===== config.mk =====
export PLATFORM = ihp-sg13g2
export DESIGN_NAME = lcd_keyscan_arbiter
export DESIGN_NICKNAME = d
export VERILOG_FILES = /design/src/rtl/lcd_keyscan_arbiter.sv
export SDC_FILE = /design/constraint.sdc
export NUM_CORES = 1
export LEC_CHECK = 0
export BUFFER_PORTS_ARGS = -buffer_cell sg13g2_buf_2
export CELL_PAD_IN_SITES_DETAIL_PLACEMENT = 1
export CELL_PAD_IN_SITES_GLOBAL_PLACEMENT = 1
export CORE_MARGIN = 25
export CORE_UTILIZATION = 50
export CTS_CLUSTER_DIAMETER = 30
export DETAILED_ROUTE_END_ITERATION = 10
export PLACE_DENSITY_LB_ADDON = 0.1
export SETUP_SLACK_MARGIN = 0.2
export SLEW_MARGIN = 20
export SYNTH_ARGS = -nofsm -noshare
export SYNTH_HDL_FRONTEND = slang
export SYNTH_SLANG_ARGS = --single-unit
export TNS_END_PERCENT = 100

===== constraint.sdc =====
create_clock -name clk -period 4.7 [get_ports clk]
set_input_delay 0.235 -clock clk [delete_from_list [all_inputs] [get_ports clk]]
set_output_delay 0.235 -clock clk [all_outputs]
set_load 0.01 [all_outputs]

===== src/rtl/lcd_keyscan_arbiter.sv =====
// Shares the 8-bit LCD data / keyboard row bus: pauses the LCD, scans one keyboard column per
// scan period, and reports per-column key state changes on a valid/ready event port.
module lcd_keyscan_arbiter #(
  parameter int unsigned SCAN_PERIOD = 1000,
  parameter int unsigned LCD_DRAIN   = 64,
  parameter int unsigned SETTLE      = 500,
  parameter int unsigned NUM_COLS    = 9
) (
  input  logic                clk,
  input  logic                reset,
  input  logic                scan_en,
  input  logic                lcd_busy,
  output logic                lcd_run,
  output logic                bus_oe,
  output logic [NUM_COLS-1:0] col_driver,
  input  logic [7:0]          key_row,
  output logic                evt_valid,
  input  logic                evt_ready,
  output logic [3:0]          evt_col,
  output logic [7:0]          evt_rows,
  output logic [7:0]          evt_changed
);

  localparam int unsigned CntMax1 = (SCAN_PERIOD > LCD_DRAIN) ? SCAN_PERIOD : LCD_DRAIN;
  localparam int unsigned CntMax  = (CntMax1 > SETTLE) ? CntMax1 : SETTLE;
  localparam int unsigned CntW    = $clog2(CntMax);

  localparam logic [CntW-1:0] PeriodLast = CntW'(SCAN_PERIOD - 1);
  localparam logic [CntW-1:0] DrainLast  = CntW'(LCD_DRAIN - 1);
  localparam logic [CntW-1:0] SettleLast = CntW'(SETTLE - 1);
  localparam logic [3:0]      ColLast    = 4'(NUM_COLS - 1);

  typedef enum logic [2:0] {
    StRun,
    StStop,
    StDrive,
    StSettle,
    StSample,
    StResume
  } state_e;

  state_e              state_q, state_d;
  logic [CntW-1:0]     cnt_q, cnt_d;
  logic [3:0]          col_q, col_d;
  logic [7:0]          keys_q [NUM_COLS];
  logic [7:0]          cur_keys;
  logic [7:0]          pressed;
  logic                slot_free;
  logic                upd;
  logic                lcd_run_d, bus_oe_d, evt_valid_d;
  logic [NUM_COLS-1:0] col_driver_d;
  logic [NUM_COLS-1:0] col_onehot;
  logic [3:0]          evt_col_d;
  logic [7:0]          evt_rows_d, evt_changed_d;

  always_comb begin
    cur_keys = '0;
    for (int i = 0; i < NUM_COLS; i++) begin
      if (col_q == 4'(i)) cur_keys = keys_q[i];
    end
  end

  always_comb begin
    state_d       = state_q;
    cnt_d         = cnt_q;
    col_d         = col_q;
    upd           = 1'b0;
    pressed       = ~key_row;
    slot_free     = !evt_valid || evt_ready;
    evt_valid_d   = evt_valid && !evt_ready;
    evt_col_d     = evt_col;
    evt_rows_d    = evt_rows;
    evt_changed_d = evt_changed;

    unique case (state_q)
      StRun: begin
        if (!scan_en) begin
          cnt_d = '0;
        end else if (cnt_q == PeriodLast) begin
          cnt_d   = '0;
          state_d = StStop;
        end else begin
          cnt_d = cnt_q + 1'b1;
        end
      end
      StStop: begin
        // The drain timeout forces the bus over even if the LCD never reports idle.
        if (!lcd_busy || cnt_q == DrainLast) begin
          cnt_d   = '0;
          state_d = StDrive;
        end else begin
          cnt_d = cnt_q + 1'b1;
        end
      end
      StDrive: begin
        cnt_d   = '0;
        state_d = StSettle;
      end
      StSettle: begin
        if (cnt_q == SettleLast) begin
          cnt_d   = '0;
          state_d = StSample;
        end else begin
          cnt_d = cnt_q + 1'b1;
        end
      end
      StSample: begin
        state_d = StResume;
        // A change seen while the slot is busy is left unabsorbed and re-detected next scan.
        if (pressed != cur_keys && slot_free) begin
          upd           = 1'b1;
          evt_valid_d   = 1'b1;
          evt_col_d     = col_q;
          evt_rows_d    = pressed;
          evt_changed_d = pressed ^ cur_keys;
        end
      end
      StResume: begin
        cnt_d   = '0;
        state_d = StRun;
        col_d   = (col_q == ColLast) ? 4'd0 : col_q + 4'd1;
      end
      default: begin
        cnt_d   = '0;
        state_d = StRun;
      end
    endcase

    // Outputs are decoded from the next state so they register alongside it.
    lcd_run_d    = 1'b1;
    bus_oe_d     = 1'b1;
    col_driver_d = '1;
    col_onehot   = NUM_COLS'(1) << col_d;
    case (state_d)
      StStop: lcd_run_d = 1'b0;
      StDrive, StSettle, StSample: begin
        lcd_run_d    = 1'b0;
        bus_oe_d     = 1'b0;
        col_driver_d = ~col_onehot;
      end
      default: ;
    endcase
  end

  always_ff @(posedge clk) begin
    if (reset) begin
      state_q     <= StRun;
      cnt_q       <= '0;
      col_q       <= '0;
      lcd_run     <= 1'b1;
      bus_oe      <= 1'b1;
      col_driver  <= '1;
      evt_valid   <= 1'b0;
      evt_col     <= '0;
      evt_rows    <= '0;
      evt_changed <= '0;
      for (int i = 0; i < NUM_COLS; i++) keys_q[i] <= '0;
    end else begin
      state_q     <= state_d;
      cnt_q       <= cnt_d;
      col_q       <= col_d;
      lcd_run     <= lcd_run_d;
      bus_oe      <= bus_oe_d;
      col_driver  <= col_driver_d;
      evt_valid   <= evt_valid_d;
      evt_col     <= evt_col_d;
      evt_rows    <= evt_rows_d;
      evt_changed <= evt_changed_d;
      for (int i = 0; i < NUM_COLS; i++) begin
        if (upd && col_q == 4'(i)) keys_q[i] <= pressed;
      end
    end
  end

endmodule


==> results_dict.tcl <==
set metrics [dict create \
    multiInputGateArea_um2 5250 \
    p_seq_share_pct 48.6 \
    metal4WireLength_um 594 \
    die_h_um 205 \
    required_ns 4.94 \
    overflow 0 \
    ys_ff_latch 121 \
    dp_hpwl_um 19100 \
    core_um2 23400 \
    place.gp.congestion 0.538 \
    grt_use_total_pct 8.22 \
    ctsResizeCount 0 \
    n_tap_cell 0 \
    io_buffers 44 \
    cp-startpoint "col_q[2]" \
    crit_fanout 8 \
    ys_types 33 \
    p_sw_share_pct 15.4 \
    p_switching_w 0.000439 \
    power_frac_comb_pct 1.8 \
    cts-root-buf "buf_8" \
    reg2regPathDepth 11 \
    drt-metal2-wl_um 13400 \
    grt_pass1_vias 5480 \
    fin_util_pct 61.5 \
    cellInternalPower_w 0.00241 \
    clock_latency_ns 0.38 \
    worst_slack_ns 1.81 \
    vias 5076 \
    syn_area_um2 12000 \
    drt_pass1_iterations 4 \
    syn_inst 630 \
    cts_tree "built" \
    wire_per_inst_um 30.2 \
    syn_to_final_growth_pct 19.4 \
    clk_path_buf_depth 3 \
    r2r-start "col_q[2]" \
    routed-wl-metal3_um 11500 \
    grt_max_degree 17 \
    cp_data_arrival_time_ns 3.13 \
    num_antenna_cells 0 \
    ir_drop_mv 6.17 \
    rr_endpoint "keys_q[0][31]" \
    drv_fanout 1 \
    die_area_um2 42100 \
    die_w_um 205 \
    hold_buffers 0 \
    finalMaxSlewViolations 0 \
    final.setup.tns_ns 0 \
    finClkSkew_ns 0.0224 \
    fillers 1428 \
    ioPinCount 45 \
    hold_path.class "in2reg" \
    worst-r2r-setup-slack_ns 1.81 \
    drt_iter0_drc 230 \
    cap_violations 0 \
    setup_viol 0 \
    path_clk_slew_ns 0.02 \
    final_cell_area_um2 14400 \
    ff_latch_area_um2 5930 \
    rows 40 \
    cts_max_level 5 \
    p_clk_share_pct 49.5 \
    place_area_um2 12800 \
    rsz0062_at_grt "no" \
    tightest_slew_ns 0.745 \
    worstSetupPathType "reg2reg" \
    relSlewSlack_pct 70.3 \
    grt_pass1_wl_um 39300 \
    dp_slack_ns 1.88 \
    vias_per_cell 6.00 \
    yosys_warnings 1 \
    outcome "finished, violations left" \
    yosysSeqAreaShare_pct 49.3 \
    min_period_ns 2.89 \
    endpoint "keys_q[0][31]" \
    worst_setup_path_start_kind "flop" \
    fmax_ghz 0.346 \
    hold_viol 0 \
    final_antenna_net_count 0 \
    drive_gt1_share_pct 12.2 \
    cts_setup_buffers 0 \
    violations "max-fanout violations" \
    start_util_pct 51.5 \
    p_leak_nw 580 \
    worstSetupEndpointType "flop" \
    cts_buffers 49 \
    p_per_area_nw_per_um2 198 \
    syn_avg_cell_area_um2 19.1 \
    antenna_found_initial 0 \
    wirelength_um 25500 \
    nets 854 \
    drc 0 \
    highest_layer "Metal5" \
    cts_sinks 121 \
    period_share_pct 61.4 \
]
stage by stage:
| stage | std cells | power (W) | hold WS, ns |
|---|---|---|---|
| floorplan | 750 | 0.00142 | 0.277 |
| global placement | 790 | 0.00144 | 0.294 |
| detailed placement | 790 | 0.00144 | 0.299 |
| CTS | 846 | 0.00285 | 0.116 |
| global route | 846 | 0.00292 | 0.0941 |
| finish | 846 | 0.00285 | 0.142 |
kinds of logic (layout without fill, tap and decap cells):
group	after synthesis	count (layout)	share of synthesized area, %
flip-flops	121	121	49.3
buffers and inverters	57	153	7.06
AND/OR/NAND/NOR	268	268	20.6
XOR/XNOR	9	9	1.09
other	1	121	0.0603
AO/OA/AOI/OAI	61	61	4.90
multiplexers	113	113	17.0
layout by cell type (no fill, tap or decap), types with 5 or more instances in the layout:
cell type / n
mux2_1: 113
nor4_1: 5
inv_1: 12
nand3b_1: 7
or2_1: 5
buf_8: 33
nand4_1: 17
tiehi: 121
xor2_1: 6
nor3_1: 9
nor2b_1: 94
o21ai_1: 21
or3_1: 9
a21oi_1: 25
buf_16: 16
buf_1: 48
a22oi_1: 10
nand2_1: 24
nor2_1: 36
nand3_1: 35
buf_2: 44
dfrbpq_1: 121
a21o_1: 5
and2_1: 8
area by class of cell:
| cell class | instances | share of cell area [%] |
|---|---|---|
| Timing Repair Buffer | 92 | 5.20 |
| Clock inverter | 7 | 0.265 |
| Tie cell | 121 | 6.11 |
| Sequential cell | 121 | 41.2 |
| Inverter | 5 | 0.189 |
| Clock buffer | 49 | 10.5 |
| Multi-Input combinational cell | 451 | 36.5 |
synthesized netlist by cell type, drive strengths merged:
cell type | count | area share, %
dfrbpq | 121 | 49
mux2 | 113 | 17
nor2b | 98 | 7.5
buf | 52 | 6.8
nor2 | 38 | 2.4
nand3 | 35 | 2.6
nand2 | 27 | 1.7
a21oi | 25 | 1.9
o21ai | 21 | 1.6
nand4 | 17 | 1.5
a22oi | 10 | 0.90
nor3 | 10 | 0.81
or3 | 9 | 0.95
and2 | 8 | 0.60
nand3b | 7 | 0.74
xor2 | 6 | 0.72
a21o | 5 | 0.53
inv | 5 | 0.23
nor4 | 5 | 0.45
or2 | 5 | 0.38
nand2b | 4 | 0.30
or4 | 3 | 0.36
xnor2 | 3 | 0.36
and4 | 2 | 0.24
tiehi | 1 | 0.060
critical path, stage by stage, from the launching register on:
cell and delay (ns):
dfrbpq_1 0.28, buf_1 0.23, buf_1 0.22, nor3_2 0.12, nand2_1 0.08, nand4_1 0.19, or3_1 0.21, nand4_1 0.08
or4_1 0.22, buf_1 0.21, nand4_1 0.65, mux2_1 0.26
how the worst min path moves through the flow:
stage | from | to | depth (start not counted)
floorplan | cnt_q[4] | cnt_q[4] | 2
global route | evt_ready | evt_valid | 4
CTS | evt_ready | evt_valid | 4
detailed placement | cnt_q[4] | cnt_q[4] | 2
global placement | cnt_q[4] | cnt_q[4] | 2
finish | evt_ready | evt_valid | 4
sequential cells by signal (all words and copies together) (netlist names):
name,count
lcd_run,1
cnt_q,10
col_q,4
evt_valid,1
bus_oe,1
state_q,3
keys_q,72
col_driver,9
evt_changed,8
evt_rows,8
evt_col,4
metal layers:
layer,vias to the layer above,GRT usage (%)
Metal5,-,0
Metal1,2576,-
Metal3,86,13.1
Metal2,2409,20.4
Metal4,5,0.105
power by group through the flow:
stage               clock network (W)  logic [W]  registers, W
CTS                           0.00142  0.0000495       0.00138
global placement                    0  0.0000484       0.00139
detailed placement                  0  0.0000492       0.00139
floorplan                           0  0.0000291       0.00139
global route                  0.00148  0.0000584       0.00138
finish                        0.00141  0.0000517       0.00138
No activity file was read; power rests on OpenSTA's default activity.
